`src/rtl/tpu_pkg.sv`:
```
// Shared types for the TPU fetch path: fetch FSM states, the HALT encoding
// and the layout of a queued instruction entry at the default widths.
package tpu_pkg;

    localparam int DEF_BITNESS    = 32;
    localparam int DEF_ADDR_WIDTH = 16;

    // An all-ones instruction word stops the fetch stage after it is queued.
    localparam logic [DEF_BITNESS-1:0] HALT_WORD = '1;

    typedef enum logic [1:0] {
        IDLE = 2'd0,
        RUN  = 2'd1,
        STOP = 2'd2
    } fetch_state_t;

    typedef struct packed {
        logic [DEF_BITNESS-1:0]    data;
        logic [DEF_ADDR_WIDTH-1:0] addr;
    } fetch_entry_t;

endpackage

```
`src/rtl/instr_queue.sv`:
```
// Small synchronous FIFO holding fetched {data, addr} entries.
// Head is presented combinationally and forced to zero while empty so the
// downstream outputs read as zero out of reset.
module instr_queue #(
    parameter  int WIDTH = 48,
    parameter  int DEPTH = 4,
    localparam int PW    = $clog2(DEPTH),
    localparam int CW    = PW + 1
) (
    input  logic             clock,
    input  logic             reset,
    input  logic             flush,
    input  logic             push,
    input  logic [WIDTH-1:0] push_data,
    input  logic             pop,
    output logic [WIDTH-1:0] pop_data,
    output logic             pop_valid,
    output logic [CW-1:0]    count
);

    localparam logic [CW-1:0] FULL = CW'(DEPTH);

    logic [WIDTH-1:0] slots [DEPTH];
    logic [PW-1:0]    wr_ptr;
    logic [PW-1:0]    rd_ptr;
    logic             do_push;
    logic             do_pop;

    assign pop_valid = (count != '0);
    assign do_pop    = pop && pop_valid;
    // A push into a full queue is only accepted when the head leaves in the same cycle.
    assign do_push   = push && ((count != FULL) || do_pop);
    assign pop_data  = pop_valid ? slots[rd_ptr] : '0;

    // Pointer and occupancy bookkeeping; flush empties the queue in one cycle.
    always_ff @(posedge clock or negedge reset) begin
        if (!reset) begin
            wr_ptr <= '0;
            rd_ptr <= '0;
            count  <= '0;
        end else if (flush) begin
            wr_ptr <= '0;
            rd_ptr <= '0;
            count  <= '0;
        end else begin
            if (do_push) wr_ptr <= wr_ptr + PW'(1);
            if (do_pop)  rd_ptr <= rd_ptr + PW'(1);
            if (do_push && !do_pop)
                count <= count + CW'(1);
            else if (do_pop && !do_push)
                count <= count - CW'(1);
        end
    end

    // Entry storage; contents are only observable through a valid head, so no reset.
    always_ff @(posedge clock) begin
        if (do_push && !flush)
            slots[wr_ptr] <= push_data;
    end

endmodule

```
`src/rtl/instr_fetch.sv`:
```
// Instruction fetch stage feeding the control unit: one outstanding program
// memory read at a time, responses buffered in instr_queue, head handed to
// the control unit over valid/ready together with its word address.
//
//  state | meaning
//  ------+-----------------------------------------------------------------
//  IDLE  | not fetching; start loads the PC and issues the first request
//  RUN   | fetching; a request issues when nothing is in flight and the
//        | queue has a free slot for its response
//  STOP  | HALT word queued; no new requests, back to IDLE once drained
module instr_fetch
    import tpu_pkg::*;
#(
    parameter int BITNESS     = DEF_BITNESS,
    parameter int ADDR_WIDTH  = DEF_ADDR_WIDTH,
    parameter int QUEUE_DEPTH = 4
) (
    input  logic                  clock,
    input  logic                  reset,
    input  logic                  start,
    input  logic [ADDR_WIDTH-1:0] start_addr,
    input  logic                  flush,
    input  logic [ADDR_WIDTH-1:0] flush_addr,
    output logic                  mem_req,
    output logic [ADDR_WIDTH-1:0] mem_addr,
    input  logic                  mem_gnt,
    input  logic                  mem_rvalid,
    input  logic [BITNESS-1:0]    mem_rdata,
    output logic                  instr_valid,
    output logic [BITNESS-1:0]    instr_data,
    output logic [ADDR_WIDTH-1:0] instr_addr,
    input  logic                  instr_ready,
    output logic                  busy
);

    localparam int CW = $clog2(QUEUE_DEPTH) + 1;
    localparam int EW = BITNESS + ADDR_WIDTH;
    localparam logic [CW-1:0] DEPTH_C = CW'(QUEUE_DEPTH);

    fetch_state_t          state;
    fetch_state_t          state_d;
    logic [ADDR_WIDTH-1:0] pc;
    logic [ADDR_WIDTH-1:0] req_addr;
    logic                  outstanding;
    logic                  discard;
    logic                  issue;
    logic                  granted;
    logic                  push;
    logic                  pop;
    logic                  is_halt;
    logic [CW-1:0]         count;
    logic [EW-1:0]         push_entry;
    logic [EW-1:0]         head_entry;

    assign granted    = mem_req && mem_gnt;
    // Responses are dropped while a redirect is pending or arrives this cycle.
    assign push       = mem_rvalid && !discard && !flush;
    assign is_halt    = &mem_rdata;
    assign pop        = instr_valid && instr_ready;
    assign push_entry = {mem_rdata, req_addr};

    assign mem_addr   = pc;
    assign instr_data = head_entry[EW-1:ADDR_WIDTH];
    assign instr_addr = head_entry[ADDR_WIDTH-1:0];
    assign busy       = (state != IDLE) || instr_valid;

    // Next-state and request-issue decision; flush overrides everything.
    always_comb begin
        state_d = state;
        issue   = 1'b0;
        case (state)
            IDLE: begin
                if (start) begin
                    state_d = RUN;
                    issue   = 1'b1;
                end
            end
            RUN: begin
                // Waiting for outstanding to clear also covers the rvalid cycle,
                // which guarantees a slot exists when the response lands.
                issue = !mem_req && !outstanding && (count < DEPTH_C);
                if (push && is_halt)
                    state_d = STOP;
            end
            STOP: begin
                if ((count == '0) && !outstanding)
                    state_d = IDLE;
            end
            default: state_d = IDLE;
        endcase
        if (flush) begin
            state_d = RUN;
            issue   = 1'b0;
        end
    end

    // FSM state register.
    always_ff @(posedge clock or negedge reset) begin
        if (!reset)
            state <= IDLE;
        else
            state <= state_d;
    end

    // PC, request handshake and in-flight tracking.
    always_ff @(posedge clock or negedge reset) begin
        if (!reset) begin
            pc          <= '0;
            req_addr    <= '0;
            mem_req     <= 1'b0;
            outstanding <= 1'b0;
            discard     <= 1'b0;
        end else begin
            if (granted) begin
                req_addr <= pc;
                pc       <= pc + ADDR_WIDTH'(1);
            end
            if ((state == IDLE) && start)
                pc <= start_addr;
            if (flush)
                pc <= flush_addr;

            // A held request keeps its address until granted; a redirect withdraws
            // it and the next request goes out from flush_addr a cycle later.
            if (flush)
                mem_req <= 1'b0;
            else if (mem_req)
                mem_req <= !mem_gnt;
            else
                mem_req <= issue;

            if (granted)
                outstanding <= 1'b1;
            else if (mem_rvalid)
                outstanding <= 1'b0;

            // The read still in flight after a redirect belongs to the old stream.
            if (flush)
                discard <= granted || (outstanding && !mem_rvalid);
            else if (mem_rvalid)
                discard <= 1'b0;
        end
    end

    instr_queue #(
        .WIDTH (EW),
        .DEPTH (QUEUE_DEPTH)
    ) u_queue (
        .clock     (clock),
        .reset     (reset),
        .flush     (flush),
        .push      (push),
        .push_data (push_entry),
        .pop       (pop),
        .pop_data  (head_entry),
        .pop_valid (instr_valid),
        .count     (count)
    );

endmodule

```
`config.mk`:
```
export PLATFORM = asap7
export DESIGN_NAME = instr_fetch
export DESIGN_NICKNAME = d
export VERILOG_FILES = /design/src/rtl/tpu_pkg.sv /design/src/rtl/instr_queue.sv /design/src/rtl/instr_fetch.sv
export SDC_FILE = /design/constraint.sdc
export NUM_CORES = 1
export LEC_CHECK = 0
export ABC_AREA = 1
export BUFFER_PORTS_ARGS = -buffer_cell BUFx2_ASAP7_75t_R
export CAP_MARGIN = 30
export CELL_PAD_IN_SITES_DETAIL_PLACEMENT = 0
export CELL_PAD_IN_SITES_GLOBAL_PLACEMENT = 1
export CORE_MARGIN = 1
export CORE_UTILIZATION = 40
export CORNER = BC
export CTS_CLUSTER_DIAMETER = 8
export CTS_CLUSTER_SIZE = 10
export DETAILED_ROUTE_END_ITERATION = 8
export GPL_TIMING_DRIVEN = 0
export MAX_ROUTING_LAYER = M5
export PLACE_DENSITY = 0.75
export REMOVE_ABC_BUFFERS = 1
export SETUP_SLACK_MARGIN = 2.0
export SLEW_MARGIN = 20
export SYNTH_ARGS = -nofsm -noshare
export SYNTH_HDL_FRONTEND = slang
export SYNTH_SLANG_ARGS = --single-unit
```
`constraint.sdc`:
```
# times in ps, capacitances in fF
create_clock -name clock -period 210 [get_ports clock]
set_input_delay 31.5 -clock clock [delete_from_list [all_inputs] [get_ports clock]]
set_output_delay 31.5 -clock clock [all_outputs]
set_load 1 [all_outputs]
```
==> results of run 1 <==
==> cell type report <==
class	count	area [µm²]	area share
multi-input cells	883	95.3	0.406
flip-flops and latches	236	72.7	0.310
repair buffers	482	51.0	0.217
clock buffers	37	5.45	0.0232
well taps	150	4.37	0.0186
inverters	55	2.97	0.0127
tie cells	44	1.92	0.00820
repair inverters	4	0.598	0.00255
clock inverters	2	0.394	0.00168
==> repair_timing <==
action,CTS,global route
setup endpoints to repair,243,253
pin swaps,25,27
resized for setup,139,201
setup buffers,55,56
endpoints found under the hold margin,195,6
hold buffers,172,6
gates cloned,33,14
==> metal layers <==
| metal | part of all wire | up-vias |
|---|---|---|
| M7 | 0 | - |
| M6 | 0 | 0 |
| M5 | 0.022 | 0 |
| M4 | 0.082 | 91 |
| M3 | 0.49 | 676 |
| M2 | 0.40 | 7466 |
| M1 | - | 5136 |
==> cell usage after synthesis (all sizes together) <==
| cell | instances |
|---|---|
| NAND2 | 240 |
| AO21 | 228 |
| OA21 | 200 |
| DFFHQN | 192 |
| BUF | 94 |
| AOI21 | 70 |
| INV | 55 |
| NOR2 | 52 |
| DFFASRHQN | 44 |
| OAI21 | 28 |
| AND2 | 19 |
| AND3 | 7 |
| AND4 | 7 |
| OAI22 | 7 |
| OA211 | 4 |
| XOR2 | 4 |
| NOR3 | 3 |
| OR4 | 3 |
| NAND3 | 2 |
| AO22 | 1 |
| OR2 | 1 |
| OR3 | 1 |
| TIEHI | 1 |
| XNOR2 | 1 |
==> logic make-up (layout without fill, tap and decap cells) <==
logic type,count (synthesis),after routing,synth area share
compound gates,538,538,0.315
simple gates,335,340,0.181
flops,236,236,0.428
buf+inv,149,580,0.0707
xor+xnor,5,5,0.00473
other cells,1,44,0.000258
==> per-stage QoR <==
stage / worst slack, ps / total power, W / area, µm² / std cells / hold WS, ps
2_1_floorplan: -374 / 0.00516 / 162 / 1213 / 14.6
3_3_place_gp: -663 / 0.00567 / 176 / 1500 / 42.5
3_5_place_dp: -101 / 0.00571 / 184 / 1527 / 43.8
4_1_cts: -70.2 / 0.00742 / 218 / 1826 / 0.480
5_1_grt: -80.6 / 0.00802 / 235 / 1893 / 0.169
6_report: -68.3 / 0.00777 / 235 / 1893 / 4.80
==> flip-flops by register name, indices dropped and copies added, names as in the netlist <==
signal	flops
discard	1
mem_addr	16
mem_req	1
outstanding	1
req_addr	16
state	2
u_queue.count	3
u_queue.rd_ptr	2
u_queue.slots	192
u_queue.wr_ptr	2
==> path summary, 6_finish.rpt <==
kind                                        endpoint
worst max-delay path                   instr_data[3]
worst min-delay path            u_queue.slots[0][22]
worst max register to register  u_queue.slots[3][38]
worst min register to register   u_queue.slots[0][2]
max in group asynchronous               mem_addr[11]
min in group asynchronous                req_addr[9]
==> where the power goes <==
part	leakage (nW)	internal, W	switching [W]	total [W]
sequential	31.0	0.00254	0.000477	0.00302
combinational	137	0.00204	0.00146	0.00350
clock	4.70	0.000652	0.000601	0.00125
total	173	0.00524	0.00254	0.00777
==> worst reg2reg max path: stages (launching register included) <==
cell	delay [ps]
DFFASRHQNx1	50
NAND2x2	19
BUFx3	17
BUFx6f	12
NOR2x2	9
OR4x2	40
BUFx16f	21
BUFx16f	23
NAND2x2	18
OA21x2	16
==> impl_metrics.env, run 1 <==
export IMPL_violations="setup timing"
export IMPL_p_leak_nw=173
export IMPL_hold_path_depth=4
export IMPL_grt_use_total=0.136
export IMPL_grt_pass1_vias=12100
export IMPL_powerDensity_mw_per_mm2=33100
export IMPL_die_y_um=22.6
export IMPL_critical_path_max_fanout=14
export IMPL_worst_pin_slew_ps=141
export IMPL_outcome="finished, violations left"
export IMPL_postLayoutSetupSlackWorst_ps=-68.3
export IMPL_num_rows=75
export IMPL_yosys_top_cells_area="DFFHQNx1 33%, OA21x2 12%, NAND2x1 12%, AO21x1 12%, DFFASRHQNx1 9.8%"
export IMPL_cts_made_buffers=28
export IMPL_die_w_um=22.6
export IMPL_cp_num_cells=8
export IMPL_cp_top_family="buffers and inverters"
export IMPL_vias=13400
export IMPL_wl_per_cell_um=2.45
export IMPL_wl_um=4640
export IMPL_yosys_warnings=1
export IMPL_synth_cell_types=33
export IMPL_worst_path_most_repeated_cell="AO21x1"
export IMPL_clkSinkCount=236
export IMPL_grt_max_degree=38
export IMPL_io_pins=138
export IMPL_final_layout_size_suffix_gt1_frac=0.544
export IMPL_die_area_um2=510
export IMPL_hold_path_class="input pin to flop"
export IMPL_layout_commonest_cell="BUFx2"
export IMPL_initial_core_util=0.408
export IMPL_via_per_inst=7.06
export IMPL_yosysTopAreaCell="DFFHQNx1"
export IMPL_clockBufferDepth=3
export IMPL_antenna_cells=0
export IMPL_gp_congestion=0.572
export IMPL_hp_start="mem_rdata[6]"
export IMPL_synth_area_um2=170
export IMPL_cp_buffers_inverters=5
export IMPL_ir_drop_v=0.00986
export IMPL_max_cap_violations=0
export IMPL_startpoint="u_queue.rd_ptr[0]"
export IMPL_final_cell_mix="292 x BUFx2, 228 x AO21x1, 200 x OA21x2, 192 x DFFHQNx1, 176 x NAND2x2"
export IMPL_crit_type="flop to output pin"
export IMPL_tns_ps=-5503
export IMPL_area_growth_pct=38.4
export IMPL_skew_ps=4.08
export IMPL_end_kind="output pin"
export IMPL_finalCriticalPeriod_ps=278
export IMPL_grt_busiest_layer="M2"
export IMPL_grt_util_m2=0.255
export IMPL_route_m4_wl_um=382
export IMPL_clk_pin_slew_worst_paths_ps=13
export IMPL_cp_slowest_cell="DFFASRHQNx1"
export IMPL_clk_latency_ps=73
export IMPL_netlist_area_leader_share=0.330
export IMPL_grt_overflow=0
export IMPL_clock_root_buffer="BUFx4"
export IMPL_setup_viol=241
export IMPL_ff2ff_path_depth=9
export IMPL_dr_wl_m3_um=2300
export IMPL_ff2ff_setup_slack_ps=-24
export IMPL_hpwlAfterDp_um=2370
export IMPL_worstReg2RegStart="u_queue.count[1]"
export IMPL_cp_arrival_ps=247
export IMPL_avgSynthCellArea_um2=0.134
export IMPL_crit_chain="BUFx10 -> BUFx12f -> BUFx6f -> INVx13 -> AO21x1 -> AO21x1 -> AOI21x1 -> BUFx2"
export IMPL_core_area_um2=416
export IMPL_finalCritPeriodShare=1.33
export IMPL_fmax_ghz=3.59
export IMPL_startpoint_type="flop"
export IMPL_hold_violations=0
export IMPL_rsz0062_at_grt="yes"
export IMPL_cts_tree="done"
export IMPL_maxSlewViolCount=0
export IMPL_drt_iter0_drc=175
export IMPL_portBuffers=137
export IMPL_synth_seq_area_share=0.428
export IMPL_grtUsagem3=0.215
export IMPL_slew_headroom=0.560
export IMPL_htree_levels=1
export IMPL_wirelength_m2_um=1860
export IMPL_critPathRequiredTime_ps=179
export IMPL_grt_pass1_wl_um=6770
export IMPL_drtAntennaViolNets=0
export IMPL_drtPass1Iterations=4
export IMPL_layout_nets=1805
export IMPL_fill_cells=1989
export IMPL_syn_inst=1264
export IMPL_cpPeakStageDelay_ps=48
export IMPL_drc=0
export IMPL_synth_seq_cells=236
export IMPL_utilization=0.565
export IMPL_m4_usage=0.0215
Power figures use the tool's default switching activity.
==> inputs of run 2 (changes only) <==
--- a/config.mk
+++ b/config.mk
@@ -6,7 +6,6 @@
 export NUM_CORES = 1
 export LEC_CHECK = 0
 export ABC_AREA = 1
-export BUFFER_PORTS_ARGS = -buffer_cell BUFx2_ASAP7_75t_R
 export CAP_MARGIN = 30
 export CELL_PAD_IN_SITES_DETAIL_PLACEMENT = 0
 export CELL_PAD_IN_SITES_GLOBAL_PLACEMENT = 1
@@ -16,11 +15,11 @@
 export CTS_CLUSTER_DIAMETER = 8
 export CTS_CLUSTER_SIZE = 10
 export DETAILED_ROUTE_END_ITERATION = 8
+export DONT_BUFFER_PORTS = 1
 export GPL_TIMING_DRIVEN = 0
 export MAX_ROUTING_LAYER = M5
-export PLACE_DENSITY = 0.75
+export PLACE_DENSITY = 0.71
 export REMOVE_ABC_BUFFERS = 1
-export SETUP_SLACK_MARGIN = 2.0
 export SLEW_MARGIN = 20
 export SYNTH_ARGS = -nofsm -noshare
 export SYNTH_HDL_FRONTEND = slang
==> impl_metrics.env, run 2 (synthesized netlist as in run 1, its figures left out) <==
export IMPL_reg2reg_to="u_queue.slots[2][19]"
export IMPL_grt_pass1_wl_um=7340
export IMPL_slew_headroom=0.588
export IMPL_critPathRequiredTime_ps=179
export IMPL_hpwlAfterDp_um=2390
export IMPL_top_register="u_queue.slots"
export IMPL_clock_root_buffer="BUFx4"
export IMPL_swShare=0.329
export IMPL_fill_cells=1943
export IMPL_clk_pin_slew_worst_paths_ps=13
export IMPL_startpoint_type="flop"
export IMPL_largest_reg_flops=192
export IMPL_hold_path_depth=6
export IMPL_ff2ff_path_depth=12
export IMPL_gp_congestion=0.576
export IMPL_clkSinkCount=236
export IMPL_worst_pin_slew_ps=132
export IMPL_ff2ff_setup_slack_ps=-24
export IMPL_outcome="finished, violations left"
export IMPL_layout_commonest_cell="BUFx2"
export IMPL_critical_path_max_fanout=10
export IMPL_p_sw_w=0.00251
export IMPL_wl_per_cell_um=2.68
export IMPL_skew_ps=6.71
export IMPL_hp_start="mem_rdata[27]"
export IMPL_rsz0062_at_grt="yes"
export IMPL_hold_path_class="input pin to flop"
export IMPL_power_frac_seq=0.399
export IMPL_htree_levels=1
export IMPL_grt_pass1_vias=12400
export IMPL_drc=0
export IMPL_max_cap_violations=0
export IMPL_finalCritPeriodShare=1.30
export IMPL_cp_slowest_cell="DFFASRHQNx1"
export IMPL_via_per_inst=7.33
export IMPL_hold_violations=0
export IMPL_crit_type="flop to output pin"
export IMPL_finalCriticalPeriod_ps=274
export IMPL_violations="setup timing"
export IMPL_cts_made_buffers=29
export IMPL_core_area_um2=416
export IMPL_worst_path_most_repeated_cell="AO21x1"
export IMPL_die_w_um=22.6
export IMPL_fin_area_um2=233
export IMPL_portBuffers=0
export IMPL_cp_arrival_ps=242
export IMPL_maxSlewViolCount=0
export IMPL_worstReg2RegStart="u_queue.count[2]"
export IMPL_final_cell_mix="284 x BUFx2, 228 x AO21x1, 200 x OA21x2, 192 x DFFHQNx1, 168 x NAND2x2"
export IMPL_tns_ps=-4891
export IMPL_area_growth_pct=37.4
export IMPL_die_y_um=22.6
export IMPL_num_rows=75
export IMPL_clockBufferDepth=3
export IMPL_cp_top_family="buffers and inverters"
export IMPL_wl_um=4990
export IMPL_clockPowerShare=0.187
export IMPL_cpPeakStageDelay_ps=46
export IMPL_grt_overflow=0
export IMPL_grt_max_degree=37
export IMPL_drtPass1Iterations=4
export IMPL_postLayoutSetupSlackWorst_ps=-63.8
export IMPL_die_area_um2=510
export IMPL_hold_worst_slack_ps=4.65
export IMPL_antenna_cells=0
export IMPL_dp_slack_ps=-99.8
export IMPL_cp_buffers_inverters=4
export IMPL_p_leak_nw=176
export IMPL_cts_tree="done"
export IMPL_final_layout_size_suffix_gt1_frac=0.530
export IMPL_combPwrFrac=0.414
export IMPL_grt_use_total=0.151
export IMPL_initial_core_util=0.408
export IMPL_placed_area_um2=174
export IMPL_crit_chain="BUFx3 -> BUFx6f -> BUFx16f -> BUFx10 -> AO21x1 -> AO21x1 -> AOI21x1"
export IMPL_powerDensity_mw_per_mm2=32700
export IMPL_vias=13600
export IMPL_layout_nets=1765
export IMPL_io_pins=138
export IMPL_clk_latency_ps=78
export IMPL_utilization=0.561
export IMPL_fmax_ghz=3.65
export IMPL_setup_viol=212
export IMPL_drt_iter0_drc=216
export IMPL_internal_power_w=0.00512
export IMPL_min_to="state[1]"
export IMPL_end_kind="output pin"
export IMPL_ir_drop_v=0.00924
export IMPL_drtAntennaViolNets=0
run 2: timing repair:
action,CTS,global route
resized for setup,268,58
endpoints found under the hold margin,216,5
gates cloned,46,6
setup buffers,71,31
hold buffers,271,4
endpoints found under the setup margin,255,252
pin swaps,45,30
run 2: worst max path at each step:
stage                     cells after the start                   end         startpoint  slack [ps]
final                                         7        instr_data[30]  u_queue.rd_ptr[0]         -64
after global routing                          7        instr_data[20]  u_queue.rd_ptr[1]         -77
after CTS                                     7        instr_addr[13]  u_queue.rd_ptr[1]         -63
after detailed placement                      8  u_queue.slots[3][35]   u_queue.count[0]        -100
after global placement                        4        instr_data[19]  u_queue.rd_ptr[0]        -653
after floorplan                               4        instr_data[31]  u_queue.rd_ptr[0]        -374
run 2: power groups by stage:
stage / sequential (W) / combinational, W / clock, W
after floorplan: 0.00299 / 0.00218 / 0
after global placement: 0.00304 / 0.00233 / 0
after detailed placement: 0.00298 / 0.00241 / 0
after CTS: 0.00302 / 0.00305 / 0.00144
after global routing: 0.00307 / 0.00330 / 0.00149
final: 0.00304 / 0.00316 / 0.00142
run 2: cell type report:
type	count	area [µm²]	share of cell area
Sequential cell	236	72.7	0.312
Clock inverter	2	0.190	0.000813
Timing Repair inverter	2	0.204	0.000876
Tap cell	150	4.37	0.0188
Multi-Input combinational cell	885	95.1	0.408
Inverter	55	2.83	0.0121
Timing Repair Buffer	441	49.2	0.211
Clock buffer	42	6.53	0.0280
Tie cell	44	1.92	0.00826
run 2: worst register-to-register path: cells and delay by family, from the launching register on:
kind	cells	stage delay (ps)
AND/OR/NAND/NOR	5	52
flip-flops	1	49
buffers and inverters	6	106
AO/OA/AOI/OAI	1	16
run 2: routing by layer:
metal | global-route usage | vias to the layer above | routed length, µm
M7 | - | - | 0
M6 | - | 0 | 0
M5 | 0.0195 | 0 | 111
M1 | - | 5063 | -
M3 | 0.249 | 792 | 2520
M4 | 0.0229 | 117 | 448
M2 | 0.269 | 7643 | 1910
run 2: metrics by stage:
stage               total power (W)  instances
finish                      0.00762       1857
global route                0.00786       1857
CTS                         0.00750       1822
detailed placement          0.00539       1391
global placement            0.00538       1363
floorplan                   0.00516       1213
==> inputs of run 3 (changes only) <==
--- a/config.mk
+++ b/config.mk
@@ -9,8 +9,9 @@
 export CAP_MARGIN = 30
 export CELL_PAD_IN_SITES_DETAIL_PLACEMENT = 0
 export CELL_PAD_IN_SITES_GLOBAL_PLACEMENT = 1
+export CORE_ASPECT_RATIO = 1.5
 export CORE_MARGIN = 1
-export CORE_UTILIZATION = 40
+export CORE_UTILIZATION = 30
 export CORNER = BC
 export CTS_CLUSTER_DIAMETER = 8
 export CTS_CLUSTER_SIZE = 10
@@ -18,7 +19,7 @@
 export DONT_BUFFER_PORTS = 1
 export GPL_TIMING_DRIVEN = 0
 export MAX_ROUTING_LAYER = M5
-export PLACE_DENSITY = 0.71
+export PLACE_DENSITY = 0.58
 export REMOVE_ABC_BUFFERS = 1
 export SLEW_MARGIN = 20
 export SYNTH_ARGS = -nofsm -noshare
==> impl_metrics.env, run 3 (synthesized netlist as in run 1, its figures left out) <==
export IMPL_io_pins=138
export IMPL_cpPeakStageDelay_ps=44
export IMPL_antenna_cells=0
export IMPL_hold_path_class="input pin to flop"
export IMPL_final_layout_size_suffix_gt1_frac=0.523
export IMPL_wl_per_cell_um=2.85
export IMPL_top_register="u_queue.slots"
export IMPL_fill_cells=2634
export IMPL_final_cell_mix="248 x BUFx2, 228 x AO21x1, 200 x OA21x2, 192 x DFFHQNx1, 171 x NAND2x2"
export IMPL_grt_overflow=0
export IMPL_hpwlAfterDp_um=2630
export IMPL_layout_commonest_cell="BUFx2"
export IMPL_grt_pass1_wl_um=7530
export IMPL_fmax_ghz=3.84
export IMPL_wl_um=5370
export IMPL_skew_ps=6.52
export IMPL_postLayoutSetupSlackWorst_ps=-50.2
export IMPL_initial_core_util=0.303
export IMPL_die_w_um=21.4
export IMPL_htree_levels=1
export IMPL_vias=13200
export IMPL_outcome="finished, violations left"
export IMPL_multi_input_area_um2=95.2
export IMPL_drc=0
export IMPL_via_per_inst=6.98
export IMPL_grt_use_total=0.121
export IMPL_clk_latency_ps=71
export IMPL_p_leak_nw=177
export IMPL_largest_reg_flops=192
export IMPL_portBuffers=0
export IMPL_clkSinkCount=236
export IMPL_cp_slowest_cell="DFFASRHQNx1"
export IMPL_clockBufferDepth=3
export IMPL_setup_viol=205
export IMPL_cp_arrival_ps=229
export IMPL_dr_wl_m3_um=2820
export IMPL_route_m4_wl_um=335
export IMPL_drt_iter0_drc=149
export IMPL_maxSlewViolCount=0
export IMPL_hold_violations=0
export IMPL_clk_pin_slew_worst_paths_ps=9
export IMPL_end_kind="output pin"
export IMPL_drtPass1Iterations=4
export IMPL_worst_pin_slew_ps=180
export IMPL_ff_latch_area_um2=72.7
export IMPL_critPathRequiredTime_ps=179
export IMPL_fin_area_um2=236
export IMPL_die_area_um2=666
export IMPL_rsz0062_at_grt="yes"
export IMPL_cts_made_buffers=27
export IMPL_utilization=0.421
export IMPL_tns_ps=-3769
export IMPL_finalCriticalPeriod_ps=260
export IMPL_crit_type="flop to output pin"
export IMPL_critical_path_max_fanout=4
export IMPL_startpoint_type="flop"
export IMPL_max_cap_violations=0
export IMPL_layout_nets=1736
export IMPL_cts_tree="done"
export IMPL_area_growth_pct=39.1
export IMPL_finalCritPeriodShare=1.24
export IMPL_grt_pass1_vias=12400
export IMPL_violations="setup timing"
export IMPL_num_rows=107
export IMPL_slew_headroom=0.439
export IMPL_grt_max_degree=44
export IMPL_wirelength_m2_um=2100
export IMPL_core_area_um2=560
export IMPL_powerDensity_mw_per_mm2=34700
export IMPL_clock_root_buffer="BUFx8"
export IMPL_placed_area_um2=176
export IMPL_drtAntennaViolNets=0
export IMPL_die_y_um=31.1
export IMPL_gp_congestion=0.567
export IMPL_crit_chain="BUFx3 -> BUFx12f -> INVx8 -> BUFx12f -> BUFx6f -> AO21x1 -> AO21x1 -> AOI21x1"
export IMPL_ir_drop_v=0.00888
==> run 3: changes by cell type in the layout (fill, tap and decap cells not counted), moves of 3 or more <==
cell / delta
BUFx8: -26
NAND2x2: +3
BUFx12f: +5
BUFx4f: +4
BUFx3: -4
BUFx16f: +19
BUFx2: -36
BUFx6f: +9
==> run 3: through the flow <==
| step | setup WS [ps] | hold WS [ps] | power, W | std cells |
|---|---|---|---|---|
| floorplan | -374 | 14.6 | 0.00516 | 1213 |
| global placement | -696 | 17.1 | 0.00539 | 1427 |
| detailed placement | -83.6 | 16.9 | 0.00544 | 1458 |
| CTS | -55.6 | 0.276 | 0.00802 | 1850 |
| global route | -61.1 | 0.988 | 0.00845 | 1887 |
| finish | -50.2 | 5.16 | 0.00819 | 1887 |
==> run 3: layer usage <==
| layer | track usage | up-vias | share of wire |
|---|---|---|---|
| M1 | - | 4999 | - |
| M3 | 0.207 | 575 | 0.52 |
| M6 | - | 0 | 0 |
| M5 | 0.0176 | 0 | 0.023 |
| M2 | 0.206 | 7499 | 0.39 |
| M4 | 0.0171 | 94 | 0.062 |
| M7 | - | - | 0 |
==> run 3: worst max-delay path: cells and delay by family (launching register included) <==
family | cells | cell delay [ps]
AO/OA/AOI/OAI | 3 | 42
buffers and inverters | 5 | 68
flip-flops | 1 | 44
==> run 3: timing repair <==
| action | CTS | global route |
|---|---|---|
| hold endpoints to repair | 215 | 0 |
| resized for setup | 243 | 112 |
| setup endpoints to repair | 257 | 259 |
| hold buffers | 240 | 0 |
| gates cloned | 43 | 12 |
| pin swaps | 63 | 44 |
| setup buffers | 75 | 37 |
==> run 3: layout make-up <==
| class | instances | share of cell area |
|---|---|---|
| Inverter | 55 | 0.0120 |
| Clock buffer | 37 | 0.0387 |
| Tie cell | 44 | 0.00816 |
| Timing Repair inverter | 1 | 0.000618 |
| Sequential cell | 236 | 0.308 |
| Tap cell | 214 | 0.0265 |
| Timing Repair Buffer | 415 | 0.202 |
| Multi-Input combinational cell | 885 | 0.404 |
==> run 3: power breakdown <==
group          leakage, nW  switching, W  internal (W)  total (W)
logic                  137       0.00140       0.00183    0.00323
registers             31.0      0.000493       0.00256    0.00305
clock network         8.93      0.000714       0.00120    0.00191
==> run 3: path summary, 6_finish.rpt <==
path	start	to	slack, ps	depth (start not counted)
min in group asynchronous	reset	mem_addr[12]	7	3
max in group asynchronous	reset	mem_addr[8]	147	4
hold reg to reg	u_queue.slots[1][4]	u_queue.slots[1][4]	45	2
hold / removal	mem_rdata[21]	u_queue.slots[2][37]	5	4
setup reg to reg	u_queue.count[1]	u_queue.slots[0][34]	-21	11
setup / recovery	u_queue.rd_ptr[0]	instr_addr[1]	-50	8
